This run uses the IHP SG13G2 PDK with a modified .lib file. The gates' delay, capacitance and power values were changed, so the results differ from those of the original IHP SG13G2. The other PDK files (.lef, .gds, wire RC) are unchanged.

**src/rtl/mem_bus_arbiter.sv**
```systemverilog
// mem_bus_arbiter
//   Shares the memory-map decoder bus between the multicycle CPU (master 0)
//   and the UART loader / debug master (master 1). Ownership is decided by
//   an owner FSM: IDLE -> OWN_CPU / OWN_LDR -> (TURN) -> other owner. A
//   one-cycle TURN separates the two owners. While the other master waits,
//   an owner is forced off after MAX_HOLD beats unless the loader holds
//   ldr_lock.
//
// Ports
//   clk, rst         clock, asynchronous active-low reset
//   cpu_*            CPU request side; cpu_stall = cpu_req & ~cpu_gnt
//   ldr_*            loader request side; ldr_lock blocks forced hand-off
//   bus_re/bus_we    MemRead / MemWrite to the decoder (one per beat)
//   bus_addr/wdata   owner's address / write data, CPU's when no beat
//   bus_rdata        decoder read data, valid one cycle after a read beat
module mem_bus_arbiter #(
    parameter int ADDR_LENGTH = 32,
    parameter int DATA_LENGTH = 32,
    parameter int MAX_HOLD    = 16
) (
    input  logic                   clk,
    input  logic                   rst,
    input  logic                   cpu_req,
    input  logic                   cpu_we,
    input  logic [ADDR_LENGTH-1:0] cpu_addr,
    input  logic [DATA_LENGTH-1:0] cpu_wdata,
    output logic                   cpu_gnt,
    output logic                   cpu_rvalid,
    output logic                   cpu_stall,
    input  logic                   ldr_req,
    input  logic                   ldr_we,
    input  logic                   ldr_lock,
    input  logic [ADDR_LENGTH-1:0] ldr_addr,
    input  logic [DATA_LENGTH-1:0] ldr_wdata,
    output logic                   ldr_gnt,
    output logic                   ldr_rvalid,
    output logic                   bus_re,
    output logic                   bus_we,
    output logic [ADDR_LENGTH-1:0] bus_addr,
    output logic [DATA_LENGTH-1:0] bus_wdata,
    input  logic [DATA_LENGTH-1:0] bus_rdata
);

    typedef enum logic [1:0] {IDLE, OWN_CPU, OWN_LDR, TURN} state_e;
    typedef enum logic {M_CPU = 1'b0, M_LDR = 1'b1} master_e;

    localparam logic [7:0] HOLD_LAST = 8'(MAX_HOLD - 1);

    state_e     state_q, state_d;
    master_e    last_owner_q, last_owner_d;
    master_e    pending_next_q, pending_next_d;
    logic [7:0] hold_cnt_q, hold_cnt_d;
    logic       cpu_rvalid_q, cpu_rvalid_d;
    logic       ldr_rvalid_q, ldr_rvalid_d;

    logic       cpu_beat, ldr_beat;
    logic       own_req, oth_req, locked;
    master_e    own_id, oth_id;

    assign cpu_gnt   = (state_q == OWN_CPU);
    assign ldr_gnt   = (state_q == OWN_LDR);
    assign cpu_beat  = cpu_gnt & cpu_req;
    assign ldr_beat  = ldr_gnt & ldr_req;
    assign cpu_stall = cpu_req & ~cpu_gnt;

    // Owner-relative view; only meaningful in the OWN states.
    assign own_req = (state_q == OWN_LDR) ? ldr_req : cpu_req;
    assign oth_req = (state_q == OWN_LDR) ? cpu_req : ldr_req;
    assign own_id  = (state_q == OWN_LDR) ? M_LDR : M_CPU;
    assign oth_id  = (state_q == OWN_LDR) ? M_CPU : M_LDR;
    assign locked  = (state_q == OWN_LDR) & ldr_lock;

    // Bus is forced to its reset values while rst is low, since the
    // address/data otherwise follow the CPU inputs combinationally.
    assign bus_re    = rst & ((cpu_beat & ~cpu_we) | (ldr_beat & ~ldr_we));
    assign bus_we    = rst & ((cpu_beat & cpu_we) | (ldr_beat & ldr_we));
    assign bus_addr  = !rst ? '0 : (ldr_beat ? ldr_addr : cpu_addr);
    assign bus_wdata = !rst ? '0 : (ldr_beat ? ldr_wdata : cpu_wdata);

    assign cpu_rvalid = cpu_rvalid_q;
    assign ldr_rvalid = ldr_rvalid_q;

    always_comb begin
        state_d        = state_q;
        last_owner_d   = last_owner_q;
        pending_next_d = pending_next_q;
        hold_cnt_d     = hold_cnt_q;
        cpu_rvalid_d   = cpu_beat & ~cpu_we;
        ldr_rvalid_d   = ldr_beat & ~ldr_we;

        case (state_q)
            IDLE: begin
                hold_cnt_d = '0;
                if (cpu_req && ldr_req)
                    state_d = (last_owner_q == M_LDR) ? OWN_CPU : OWN_LDR;
                else if (cpu_req)
                    state_d = OWN_CPU;
                else if (ldr_req)
                    state_d = OWN_LDR;
            end
            OWN_CPU, OWN_LDR: begin
                if (!own_req) begin
                    last_owner_d = own_id;
                    if (oth_req) begin
                        state_d        = TURN;
                        pending_next_d = oth_id;
                    end else begin
                        state_d = IDLE;
                    end
                end else if (oth_req) begin
                    // This beat completes; hand-off happens after it.
                    if (hold_cnt_q == HOLD_LAST && !locked) begin
                        state_d        = TURN;
                        pending_next_d = oth_id;
                        last_owner_d   = own_id;
                    end else if (hold_cnt_q != HOLD_LAST) begin
                        hold_cnt_d = hold_cnt_q + 8'd1;
                    end
                end
            end
            TURN: begin
                // Granted even if the pending master dropped its request;
                // it then leaves through the normal OWN exit.
                hold_cnt_d = '0;
                state_d    = (pending_next_q == M_CPU) ? OWN_CPU : OWN_LDR;
            end
            default: state_d = IDLE;
        endcase
    end

    always_ff @(posedge clk or negedge rst) begin
        if (!rst) begin
            state_q        <= IDLE;
            last_owner_q   <= M_LDR;
            pending_next_q <= M_CPU;
            hold_cnt_q     <= '0;
            cpu_rvalid_q   <= 1'b0;
            ldr_rvalid_q   <= 1'b0;
        end else begin
            state_q        <= state_d;
            last_owner_q   <= last_owner_d;
            pending_next_q <= pending_next_d;
            hold_cnt_q     <= hold_cnt_d;
            cpu_rvalid_q   <= cpu_rvalid_d;
            ldr_rvalid_q   <= ldr_rvalid_d;
        end
    end

endmodule

```
**config.mk**
```make
export PLATFORM = ihp-sg13g2
export DESIGN_NAME = mem_bus_arbiter
export DESIGN_NICKNAME = d
export VERILOG_FILES = /design/src/rtl/mem_bus_arbiter.sv
export SDC_FILE = /design/constraint.sdc
export NUM_CORES = 1
export LEC_CHECK = 0
export ABC_AREA = 1
export BUFFER_PORTS_ARGS = -buffer_cell sg13g2_buf_2
export CAP_MARGIN = 40
export CORE_UTILIZATION = 37
export CTS_BUF_LIST = sg13g2_buf_16
export CTS_CLUSTER_DIAMETER = 40
export DETAILED_ROUTE_END_ITERATION = 7
export HOLD_SLACK_MARGIN = 0.15
export LIB_FILES = /design/modified/sg13g2_stdcell_typ_1p20V_25C.lib
export PLACE_DENSITY = 0.84
export RECOVER_POWER = 100
export SLEW_MARGIN = 30
export SYNTH_ARGS = -nofsm -noshare
export SYNTH_HDL_FRONTEND = slang
export SYNTH_SLANG_ARGS = --single-unit
```
**constraint.sdc**
```tcl
create_clock -name clk -period 1.06 [get_ports clk]
set_input_delay 0.212 -clock clk [delete_from_list [all_inputs] [get_ports clk]]
set_output_delay 0.212 -clock clk [all_outputs]
set_load 0.03 [all_outputs]
```
**ihp-sg13g2_excerpts/config.mk**
```make
# Excerpt of ihp-sg13g2/config.mk
# The design's config.mk overrides what is set with ?=.
export DONT_USE_CELLS += \
sg13g2_lgcp_1 \
sg13g2_sighold \
sg13g2_slgcp_1 \
sg13g2_dfrbp_2
export IO_PLACER_V ?= Metal2
export IO_PLACER_H ?= Metal3
export MIN_ROUTING_LAYER    ?= Metal2
export MAX_ROUTING_LAYER    ?= Metal5
```
**ihp-sg13g2_excerpts/tech.lef**
```lef
# Excerpt of ihp-sg13g2/lef/sg13g2_tech.lef
LAYER Metal1
  TYPE ROUTING ;
  DIRECTION HORIZONTAL ;
  PITCH 0.42 ;
  WIDTH 0.16 ;
END Metal1
LAYER Metal2
  TYPE ROUTING ;
  DIRECTION VERTICAL ;
  PITCH 0.48 ;
  WIDTH 0.20 ;
END Metal2
LAYER Metal3
  TYPE ROUTING ;
  DIRECTION HORIZONTAL ;
  PITCH 0.42 ;
  WIDTH 0.20 ;
END Metal3
LAYER Metal4
  TYPE ROUTING ;
  DIRECTION VERTICAL ;
  PITCH 0.48 ;
  WIDTH 0.20 ;
END Metal4
LAYER Metal5
  TYPE ROUTING ;
  DIRECTION HORIZONTAL ;
  PITCH 0.42 ;
  WIDTH 0.20 ;
END Metal5
# Excerpt of ihp-sg13g2/lef/sg13g2_stdcell.lef
SITE CoreSite
  CLASS CORE ;
  SIZE 0.48 BY 3.78 ;
END CoreSite
```
**ihp-sg13g2_excerpts/setRC.tcl**
```tcl
# Excerpt of ihp-sg13g2/setRC.tcl
# kohm/um and pF/um, for estimates until the routed wires are extracted.
set_layer_rc -layer Metal2 -resistance 2.53519E-03 -capacitance 1.69121E-04
set_layer_rc -layer Metal3 -resistance 1.54329E-03 -capacitance 1.82832E-04
set_layer_rc -layer Metal4 -resistance 6.31424E-04 -capacitance 1.66454E-04
set_layer_rc -layer Metal5 -resistance 6.84051E-04 -capacitance 8.57431E-05
set_wire_rc -signal -resistance 2.07259E-03 -capacitance 1.73072E-04
set_wire_rc -clock -resistance 2.48603E-03 -capacitance 1.44812E-04
```
**ihp-sg13g2_excerpts/modified/cells.lib**
```liberty
/* modified .lib (not the original values) */
/* An excerpt, not the whole library; the values are the modified ones that the flow read. Cells:
   for some kinds of gate, the type with the most instances after synthesis. It also covers part of
   the worst setup path after synthesis. Some of that path's arcs have their delay table, with only
   the index points near the path's slews and loads. Further tables are examples, with their first
   few index points only. Other cells, attributes and tables are omitted. */
/* /design/modified/sg13g2_stdcell_typ_1p20V_25C.lib (modified) */
library (sg13g2_stdcell_typ_1p20V_25C) {
  delay_model : table_lookup;
  capacitive_load_unit (1,pf);
  leakage_power_unit : "1pW";
  time_unit : "1ns";
  voltage_unit : "1V";
  nom_voltage : 1.2;
  power_lut_template (POWER_7x7ds1) {
    variable_1 : input_transition_time;
    variable_2 : total_output_net_capacitance;
  }
  lu_table_template (TIMING_DELAY_7x7ds1) {
    variable_1 : input_net_transition;
    variable_2 : total_output_net_capacitance;
  }
  power_lut_template (passive_POWER_7x1ds1) {
    variable_1 : input_transition_time;
  }
  cell (sg13g2_a21oi_1) {
    area : 9.072;
    cell_leakage_power : 131.649;
    pin (Y) {
      direction : "output";
      function : "!((A1*A2)+B1)";
      timing () {
        related_pin : "A1";
        timing_sense : negative_unate;
        timing_type : combinational;
        cell_rise (TIMING_DELAY_7x7ds1) {
          index_1 ("0.0186, 0.0966, 0.174");
          index_2 ("0.001, 0.0234, 0.039");
          values ( \
            "0.03659, 0.139388, 0.209614", \
            "0.0566653, 0.164706, 0.235263", \
            "0.0676545, 0.185993, 0.257447" \
          );
        }
      }
      internal_power () {
        related_pin : "B1";
        rise_power (POWER_7x7ds1) {
          index_1 ("0.0186, 0.0966");
          index_2 ("0.001, 0.0234");
          values ( \
            "0.00231502, 0.00277691", \
            "0.00225366, 0.00252001" \
          );
        }
      }
    }
    pin (A1) {
      direction : "input";
      capacitance : 0.00271253;
    }
    pin (A2) {
      direction : "input";
      capacitance : 0.00274454;
    }
    pin (B1) {
      direction : "input";
      capacitance : 0.00259046;
    }
  }
  cell (sg13g2_buf_1) {
    area : 7.2576;
    cell_leakage_power : 142.309;
    pin (X) {
      direction : "output";
      function : "A";
      timing () {
        related_pin : "A";
        timing_sense : positive_unate;
        timing_type : combinational;
        cell_rise (TIMING_DELAY_7x7ds1) {
          index_1 ("0.0186, 0.0966, 0.174");
          index_2 ("0.001, 0.0234, 0.039");
          values ( \
            "0.0407547, 0.0945583, 0.130291", \
            "0.0680389, 0.122367, 0.158157", \
            "0.0851062, 0.140039, 0.175761" \
          );
        }
      }
    }
    pin (A) {
      direction : "input";
      capacitance : 0.0014712;
    }
  }
  cell (sg13g2_dfrbpq_1) {
    area : 48.9888;
    cell_leakage_power : 781.089;
    pin (Q) {
      direction : "output";
      function : "IQ";
      timing () {
        related_pin : "CLK";
        timing_sense : non_unate;
        timing_type : rising_edge;
        cell_rise (TIMING_DELAY_7x7ds1) {
          index_1 ("0.0186, 0.0966, 0.174");
          index_2 ("0.001, 0.0234");
          values ( \
            "0.217274, 0.307963", \
            "0.269497, 0.360986", \
            "0.305177, 0.396498" \
          );
        }
      }
    }
    pin (CLK) {
      direction : "input";
      capacitance : 0.00274198;
      internal_power () {
        rise_power (passive_POWER_7x1ds1) {
          index_1 ("0.0186, 0.0966, 0.174");
          values ( \
            "0.0170121, 0.0164172, 0.0164578" \
          );
        }
      }
    }
    pin (D) {
      direction : "input";
      capacitance : 0.00140542;
    }
    pin (RESET_B) {
      direction : "input";
      capacitance : 0.00503579;
    }
    ff (IQ,IQN) {
      clear : "RESET_B'";
      clocked_on : "CLK";
      next_state : "D";
    }
  }
  cell (sg13g2_inv_1) {
    area : 5.4432;
    cell_leakage_power : 56.0728;
    pin (Y) {
      direction : "output";
      function : "!(A)";
      timing () {
        related_pin : "A";
        timing_sense : negative_unate;
        timing_type : combinational;
        cell_fall (TIMING_DELAY_7x7ds1) {
          index_1 ("0.0186, 0.0966, 0.174, 0.3294, 0.6408");
          index_2 ("0.001, 0.0234, 0.039");
          values ( \
            "0.0276385, 0.100286, 0.148185", \
            "0.055161, 0.163811, 0.21612", \
            "0.0700655, 0.211134, 0.272679", \
            "0.0889157, 0.281948, 0.361342", \
            "0.114767, 0.386548, 0.494123" \
          );
        }
      }
    }
    pin (A) {
      direction : "input";
      capacitance : 0.00232263;
    }
  }
  cell (sg13g2_nand2_1) {
    area : 7.2576;
    cell_leakage_power : 112.931;
    pin (Y) {
      direction : "output";
      function : "!(A*B)";
      timing () {
        related_pin : "A";
        timing_sense : negative_unate;
        timing_type : combinational;
        cell_rise (TIMING_DELAY_7x7ds1) {
          index_1 ("0.0186, 0.0966, 0.174");
          index_2 ("0.001, 0.0234");
          values ( \
            "0.0209006, 0.0799115", \
            "0.0402092, 0.119152", \
            "0.049845, 0.150243" \
          );
        }
      }
    }
    pin (A) {
      direction : "input";
      capacitance : 0.00256848;
    }
    pin (B) {
      direction : "input";
      capacitance : 0.00265053;
    }
  }
  cell (sg13g2_nor2_1) {
    area : 7.2576;
    cell_leakage_power : 124.385;
    pin (Y) {
      direction : "output";
      function : "!(A+B)";
      timing () {
        related_pin : "B";
        timing_sense : negative_unate;
        timing_type : combinational;
        cell_rise (TIMING_DELAY_7x7ds1) {
          index_1 ("0.0186, 0.0966, 0.174");
          index_2 ("0.001, 0.0234, 0.039, 0.0648");
          values ( \
            "0.0411147, 0.194745, 0.299253, 0.471172", \
            "0.0676492, 0.235698, 0.340322, 0.512903", \
            "0.0819821, 0.274281, 0.380398, 0.552897" \
          );
        }
        cell_fall (TIMING_DELAY_7x7ds1) {
          index_1 ("0.0186, 0.0966");
          index_2 ("0.001, 0.0234");
          values ( \
            "0.0254489, 0.0855391", \
            "0.0501079, 0.138946" \
          );
        }
      }
    }
    pin (A) {
      direction : "input";
      capacitance : 0.00255417;
    }
    pin (B) {
      direction : "input";
      capacitance : 0.00245201;
    }
  }
  cell (sg13g2_o21ai_1) {
    area : 9.072;
    cell_leakage_power : 214.022;
    pin (Y) {
      direction : "output";
      function : "!((A1+A2)*B1)";
      timing () {
        related_pin : "A1";
        timing_sense : negative_unate;
        timing_type : combinational;
        cell_rise (TIMING_DELAY_7x7ds1) {
          index_1 ("0.0186, 0.0966");
          index_2 ("0.001, 0.0234, 0.039");
          values ( \
            "0.0534732, 0.178902, 0.264787", \
            "0.0762786, 0.204826, 0.290938" \
          );
        }
      }
      internal_power () {
        related_pin : "B1";
        rise_power (POWER_7x7ds1) {
          index_1 ("0.0186, 0.0966");
          index_2 ("0.001, 0.0234, 0.039");
          values ( \
            "0.0034868, 0.00454417, 0.00452848", \
            "0.00317104, 0.00405822, 0.00413845" \
          );
        }
      }
    }
    pin (A1) {
      direction : "input";
      capacitance : 0.00222522;
    }
    pin (A2) {
      direction : "input";
      capacitance : 0.0022048;
    }
    pin (B1) {
      direction : "input";
      capacitance : 0.00211836;
    }
  }
  cell (sg13g2_xnor2_1) {
    area : 14.5152;
    cell_leakage_power : 243.459;
    pin (Y) {
      direction : "output";
      function : "!(A^B)";
      timing () {
        related_pin : "A";
        timing_sense : non_unate;
        timing_type : combinational;
        cell_rise (TIMING_DELAY_7x7ds1) {
          index_1 ("0.0186, 0.0966, 0.174");
          index_2 ("0.001, 0.0234, 0.039");
          values ( \
            "0.0478686, 0.164045, 0.243185", \
            "0.0721053, 0.192353, 0.271814", \
            "0.0871615, 0.216803, 0.29695" \
          );
        }
      }
    }
    pin (A) {
      direction : "input";
      capacitance : 0.00528448;
    }
    pin (B) {
      direction : "input";
      capacitance : 0.00478301;
    }
  }
}
```
# results with the modified .lib
### Word level (Yosys, flattened, before mapping)

Index checks and enable logic that the tools add are counted.

* memory bits (read-only): 0
* output and inout bits: 71
* logic and storage cells: 76
* memories: 0
* flip-flop bits (word level): 14
* bits in writable memories: 0
* input port bits: 167
* bits in latches: 0

* $mul: 0
* multiplexer cells: 30
* bitwise gates (word level): 15
* reduce and logical (&&, ||, !) cells: 10
* add/sub/neg operators: 1
* divide/modulo/power cells: 0
* eq/ne operators: 14
* shifts and indexed selects: 0
* order comparisons: 0

Operator list (number)
* 32-bit 2-to-1 mux: 4
* 8-bit 2-to-1 mux: 4
* 2-bit 2-to-1 mux: 9
* 8-bit one-hot mux with 2 select lines: 1
* 1-bit 2-to-1 mux: 11
* 1-bit bitwise AND: 10
* 3-bit AND reduction: 3
* 8-bit by 1-bit adder with 8-bit output (second input constant): 1
* 8-bit by 4-bit equality test with 1-bit output (second input constant): 1
* 2-bit inequality test (second input constant): 4
* 8-bit by 4-bit inequality test with 1-bit output (second input constant): 1
* 3-bit inequality test (second input constant): 2
* 2-bit one-hot mux with 3 select lines: 1
* 2-bit equality test (second input constant): 2
* 2-bit by 1-bit inequality test with 1-bit output (second input constant): 2
* 4-bit inequality test (second input constant): 1
* 4-bit AND reduction: 1
* 2-bit OR reduction: 2
* 1-bit inverter: 3
* 2-bit by 1-bit equality test with 1-bit output (second input constant): 1
* 1-bit logical AND: 2
* 2-bit logical NOT: 1
* 1-bit OR: 2
* 1-bit logical NOT: 1

### Depth between registers and ports, before layout

* word-level depth: 8
* gate-level depth with buffers: 9
* mapped depth without buffers: 8

### Least setup slack after synthesis

OpenSTA, ideal clock, no wires.

* path kind: register to output
* start: reg state_q[0]
* end: out bus_re
* arrival: 0.993 ns
* data required time: 0.848 ns
* cell stages (with the launch flop): 7
* buffers on the path: 0
* path slack: -0.145 ns
* path through: dfrbpq_1 -> inv_1 -> nor2_2 -> inv_1 -> nor3_2 -> nor2_1 -> nor2_1

* cells in the longest elaborated chain, start to end: 5
* elaborated cells between the ends (all ways): 8
* those cells by class: eq/ne: 2; bitwise: 6

RTL lines
* start, declared: RTL line 49 `state_e state_q, state_d;`
* start signal, assigned: RTL line 140 `state_q <= state_d;`
* 2-bit by 1-bit equality test with 1-bit output: RTL line 60 `assign cpu_gnt = (state_q == OWN_CPU);`
* named net cpu_gnt: RTL line 27 `output logic cpu_gnt,`
* 1-bit bitwise AND: RTL line 62 `assign cpu_beat = cpu_gnt & cpu_req;`
* 1-bit bitwise AND
* named net cpu_rvalid_d: RTL line 53 `logic cpu_rvalid_q, cpu_rvalid_d;`
* 1-bit OR: RTL line 75 `assign bus_re = rst & ((cpu_beat & ~cpu_we) | (ldr_beat & ~ldr_we));`
* 1-bit bitwise AND: RTL line 75
* end, declared: RTL line 37 `output logic bus_re,`

The timed path passes the listed nets, and every way through them passes these cells.

### Worst setup path in the final report

* start: reg state_q[1]
* end: reg state_q[1]

* cells in the longest elaborated chain, start to end: 6
* elaborated cells between the ends (all ways): 17
* those cells by class: eq/ne: 6; mux: 5; bitwise: 1; reduce/logical: 5

RTL lines
* 2-bit equality test
* 1-bit bitwise AND: RTL line 71 `assign locked = (state_q == OWN_LDR) & ldr_lock;`
* 1-bit logical NOT: RTL line 112 `if (hold_cnt_q == HOLD_LAST && !locked) begin`
* 1-bit logical AND: RTL line 112
* 3-bit inequality test (no source line)
* 3-bit AND reduction (no source line)

Several ways; a longest one is shown, not always the timed one.
A chain may end at the register's enable or synchronous reset.

### Cells and area after synthesis, for the excerpt's cell types

Instances and area
* inv_1: number 77, area 419.1 µm²
* a21oi_1: number 73, area 662.3 µm²
* o21ai_1: number 73, area 662.3 µm²
* buf_1: number 21, area 152.4 µm²
* nand2_1: number 17, area 123.4 µm²
* nor2_1: number 15, area 108.9 µm²
* dfrbpq_1: number 14, area 685.8 µm²
* xnor2_1: number 1, area 14.5 µm²
* other types (14): number 28, area 312.1 µm²
* all cells: number 319, area 3140.7 µm²

### Slew, load and delay along the worst setup path after synthesis

OpenSTA, ideal clock, no wires.

* path kind: register to output
* launch clock arrival: 0.0000 ns

Arcs
* dfrbpq_1: pins CLK to Q, edge in and out rise to rise, input transition 0.0000 ns, fanout 4, load 0.0100 pF, arc delay 0.2413 ns, arrival at the output 0.2413 ns
* inv_1: pins A to Y, edge in and out rise to fall, input transition 0.0720 ns, fanout 1, load 0.0046 pF, arc delay 0.0621 ns, arrival at the output 0.3034 ns
* nor2_2: pins B to Y, edge in and out fall to rise, input transition 0.0427 ns, fanout 6, load 0.0451 pF, arc delay 0.2011 ns, arrival at the output 0.5045 ns
* inv_1: pins A to Y, edge in and out rise to fall, input transition 0.2334 ns, fanout 1, load 0.0045 pF, arc delay 0.1027 ns, arrival at the output 0.6072 ns
* nor3_2: pins C to Y, edge in and out fall to rise, input transition 0.0766 ns, fanout 2, load 0.0039 pF, arc delay 0.0893 ns, arrival at the output 0.6965 ns
* nor2_1: pins B to Y, edge in and out rise to fall, input transition 0.0815 ns, fanout 1, load 0.0024 pF, arc delay 0.0505 ns, arrival at the output 0.7470 ns
* nor2_1: pins B to Y, edge in and out fall to rise, input transition 0.0328 ns, fanout 1, load 0.0300 pF, arc delay 0.2464 ns, arrival at the output 0.9934 ns

* arrival: 0.9934 ns
* data required time: 0.8480 ns
* path slack: -0.1454 ns

# results with the modified .lib
==> key figures <==
Status
  • Status: finished with violations
  • Failing checks: negative setup slack

Synth
  • Post-Synthesis Cells: 319
  • Most frequent cell after synthesis: inv_1
  • Top_reg_cell synth: dfrbpq_1
  • Commonest cells in the netlist: inv_1, a21oi_1, o21ai_1
  • Yosys warns: 1
  • Ranking of synthesized cells by area: dfrbpq_1, a21oi_1, o21ai_1
  • Synth area leader: dfrbpq_1
  • Syn_area_per_cell: 9.85 um^2
  • Mapped Nets: 486
  • Number of synthesized register bits: 14
  • Yosys cell types: 22
  • Post-synthesis sequential area ratio: 0.218
  • Mapped Area: 3140 um^2
  • Synth top area share: 0.218

CTS
  • Worst-path clk slew: 0.02 ns
  • Cts hold-fix bufs: 0
  • H-tree depth: 1
  • CTS tree: built
  • Num CTS Buffers: 3
  • Clock Latency Late Sink: 0.09 ns
  • CTS Sinks: 14
  • Max clock buf depth: 2
  • CTS root buffer: buf_16

Timing
  • Slew HR: 0.930
  • Slew Viols, Final: 0
  • Setup ws final: -0.213 ns
  • Worst-Margin Slew: 0.176 ns
  • Final Cycle Share: 1.20
  • Max-fanout violation count: 0
  • Setup Skew: 0.000520 ns
  • Final setup vio count: 70
  • Final Hold Viols: 0
  • Fmax: 786 MHz
  • RSZ-0062 raised after global routing: yes
  • Fin crit period: 1.27 ns

Run
  • Max-cap violations: 0

Power and ir drop
  • Pwr dens: 1010 nW/um^2
  • Tot Pwr: 7740 uW
  • Leakage: 0.219 uW
  • IR drop worst, VDD: 8720 uV

Floorplanning
  • Die width: 127 um
  • # IOs: 238
  • Core footprint: 8320 um^2
  • Starting density of the core: 0.378
  • N_taps: 0
  • Die area: 16200 um^2
  • Row cnt: 24
  • Die Span Y: 127 um

Global routing
  • Initial antenna violation count: 0
  • First-pass GRT wire length: 24100 um
  • GR Overflow Total: 0
  • Total track usage: 0.139
  • Number of global-route vias before repair: 3163
  • Largest net degree at the start of global routing: 9

Drt
  • DRT Wirelength: 20300 um
  • Antenna viol nets, final: 0
  • Metal3 routed WL: 7330 um
  • Initial DRC count: 526
  • DRC viols: 0
  • Wire length on Metal2: 9800 um
  • Via Count: 3752
  • WL per Instance: 34.2 um
  • Number of iterations in the first detailed-routing pass: 5
  • Vias per cell: 6.33
  • Metal4 Routed Length: 3110 um

Placement
  • Gp weighted congestion: 0.646
  • Placed cells: 568
  • Hpwl dp: 11700 um
  • Worst slack at placement: -0.0671 ns
  • Port buffer count: 205

Min path
  • HP Class: in -> reg
  • WHS Path Cells: 3
  • Hold path start: ldr_we
  • Endpoint, Worst Hold: ldr_rvalid

Finish
  • Synthesis-to-layout area growth: 144%
  • Share of cells above drive strength 1: 0.518
  • Non-Filler Instances: 593
  • Ant diodes: 0
  • Final nets: 762

Critical path
  • CP Data Arrival Time: 1.18 ns
  • FF-to-FF path depth: 10
  • Reg2reg start: state_q[1]
  • Required time of the critical path: 0.97 ns
  • Endpoint class of the critical path: register
  • Critical Path Source Type: register
  • Worst setup path category: reg -> reg
  • Reg-to-reg endpoint: state_q[1]
  • Worst Path Max Fanout: 6
  • R2r setup slk: -0.21 ns
==> layer usage <==
metal / up-vias / track usage / share of wire
Metal5: - / 0 / 0.00094
Metal3: 408 / 0.177 / 0.36
Metal2: 1734 / 0.392 / 0.48
Metal4: 10 / 0.0154 / 0.15
Metal1: 1600 / - / -
==> layout by cell type, fill, tap and decap left out <==
master | Yosys | layout
a21oi_2 | 1 | 40
a21oi_1 | 73 | 34
nand3b_1 | 1 | 1
nor3_2 | 1 | 1
dfrbpq_2 | 0 | 2
nand3_1 | 5 | 5
buf_8 | 1 | 64
nor3_1 | 2 | 2
nand2_2 | 3 | 4
inv_1 | 77 | 74
a21o_1 | 1 | 1
dfrbpq_1 | 14 | 12
buf_16 | 0 | 23
nor2_1 | 15 | 10
nand2_1 | 17 | 16
buf_4 | 1 | 17
xnor2_1 | 1 | 1
nor2_2 | 3 | 8
nand2b_1 | 3 | 3
nand4_1 | 1 | 1
a221oi_1 | 2 | 2
o21ai_1 | 73 | 73
inv_2 | 3 | 6
buf_2 | 0 | 142
buf_1 | 21 | 51
==> final cells by class <==
cell class,count,area [um^2]
flip-flops and latches,14,689
multi-input cells,202,2060
inverters,80,446
clock buffers,3,136
fillers,202,666
repair buffers,294,4320
==> how the worst max path moves through the flow <==
stage	slack, ns	depth (start not counted)	endpoint	start
global route	-0.29	10	state_q[1]	state_q[1]
CTS	-0.11	9	bus_addr[27]	state_q[1]
finish	-0.21	10	state_q[1]	state_q[1]
global placement	-0.02	9	bus_addr[18]	state_q[1]
floorplan	-0.05	6	bus_re	state_q[0]
detailed placement	-0.07	9	bus_addr[27]	state_q[1]
==> cell families (layout without fill, tap and decap cells) <==
kind of cell    after synthesis  in the layout  synth area share
buf+inv                     103            377             0.201
xor+xnor                      1              1           0.00462
flops                        14             14             0.218
simple gates                 51             51             0.136
compound gates              150            150             0.440
==> critical path, cell delays in order (launching register included) <==
cell      delay, ns
dfrbpq_2       0.25
inv_2          0.04
nor2_2         0.08
buf_1          0.11
buf_2          0.10
nand2_1        0.07
o21ai_1        0.08
nand2b_1       0.12
nand2_1        0.10
nand2_1        0.08
o21ai_1        0.05
==> sequential cells by signal, indices dropped and copies added (netlist names) <==
register / flops
hold_cnt_q: 8
state_q: 2
cpu_rvalid: 1
last_owner_q: 1
ldr_rvalid: 1
pending_next_q: 1
==> timing repair <==
| item | in CTS | in global routing |
|---|---|---|
| pin swaps | 20 | 37 |
| setup endpoints to repair | 69 | 78 |
| gates cloned | 0 | 0 |
| resized for setup | 171 | 74 |
| endpoints found under the hold margin | 0 | 0 |
| setup buffers | 11 | 14 |
==> metrics by stage <==
step | area, um^2 | util | hold slack [ns] | TNS [ns]
6_report | 7650 | 0.920 | 0.318 | -7.35
3_3_place_gp | 5390 | 0.649 | 0.345 | -0.229
3_5_place_dp | 5390 | 0.649 | 0.352 | -1.27
5_1_grt | 7650 | 0.920 | 0.321 | -11.61
4_1_cts | 6890 | 0.828 | 0.310 | -4.51
2_1_floorplan | 3210 | - | 0.291 | -0.425
==> power breakdown <==
group | total, uW | switching [uW] | internal, uW
clock | 911 | 129 | 782
combinational | 5430 | 1640 | 3800
sequential | 1400 | 38.4 | 1360
total | 7740 | 1800 | 5940
(Power assumes the default switching activity.)
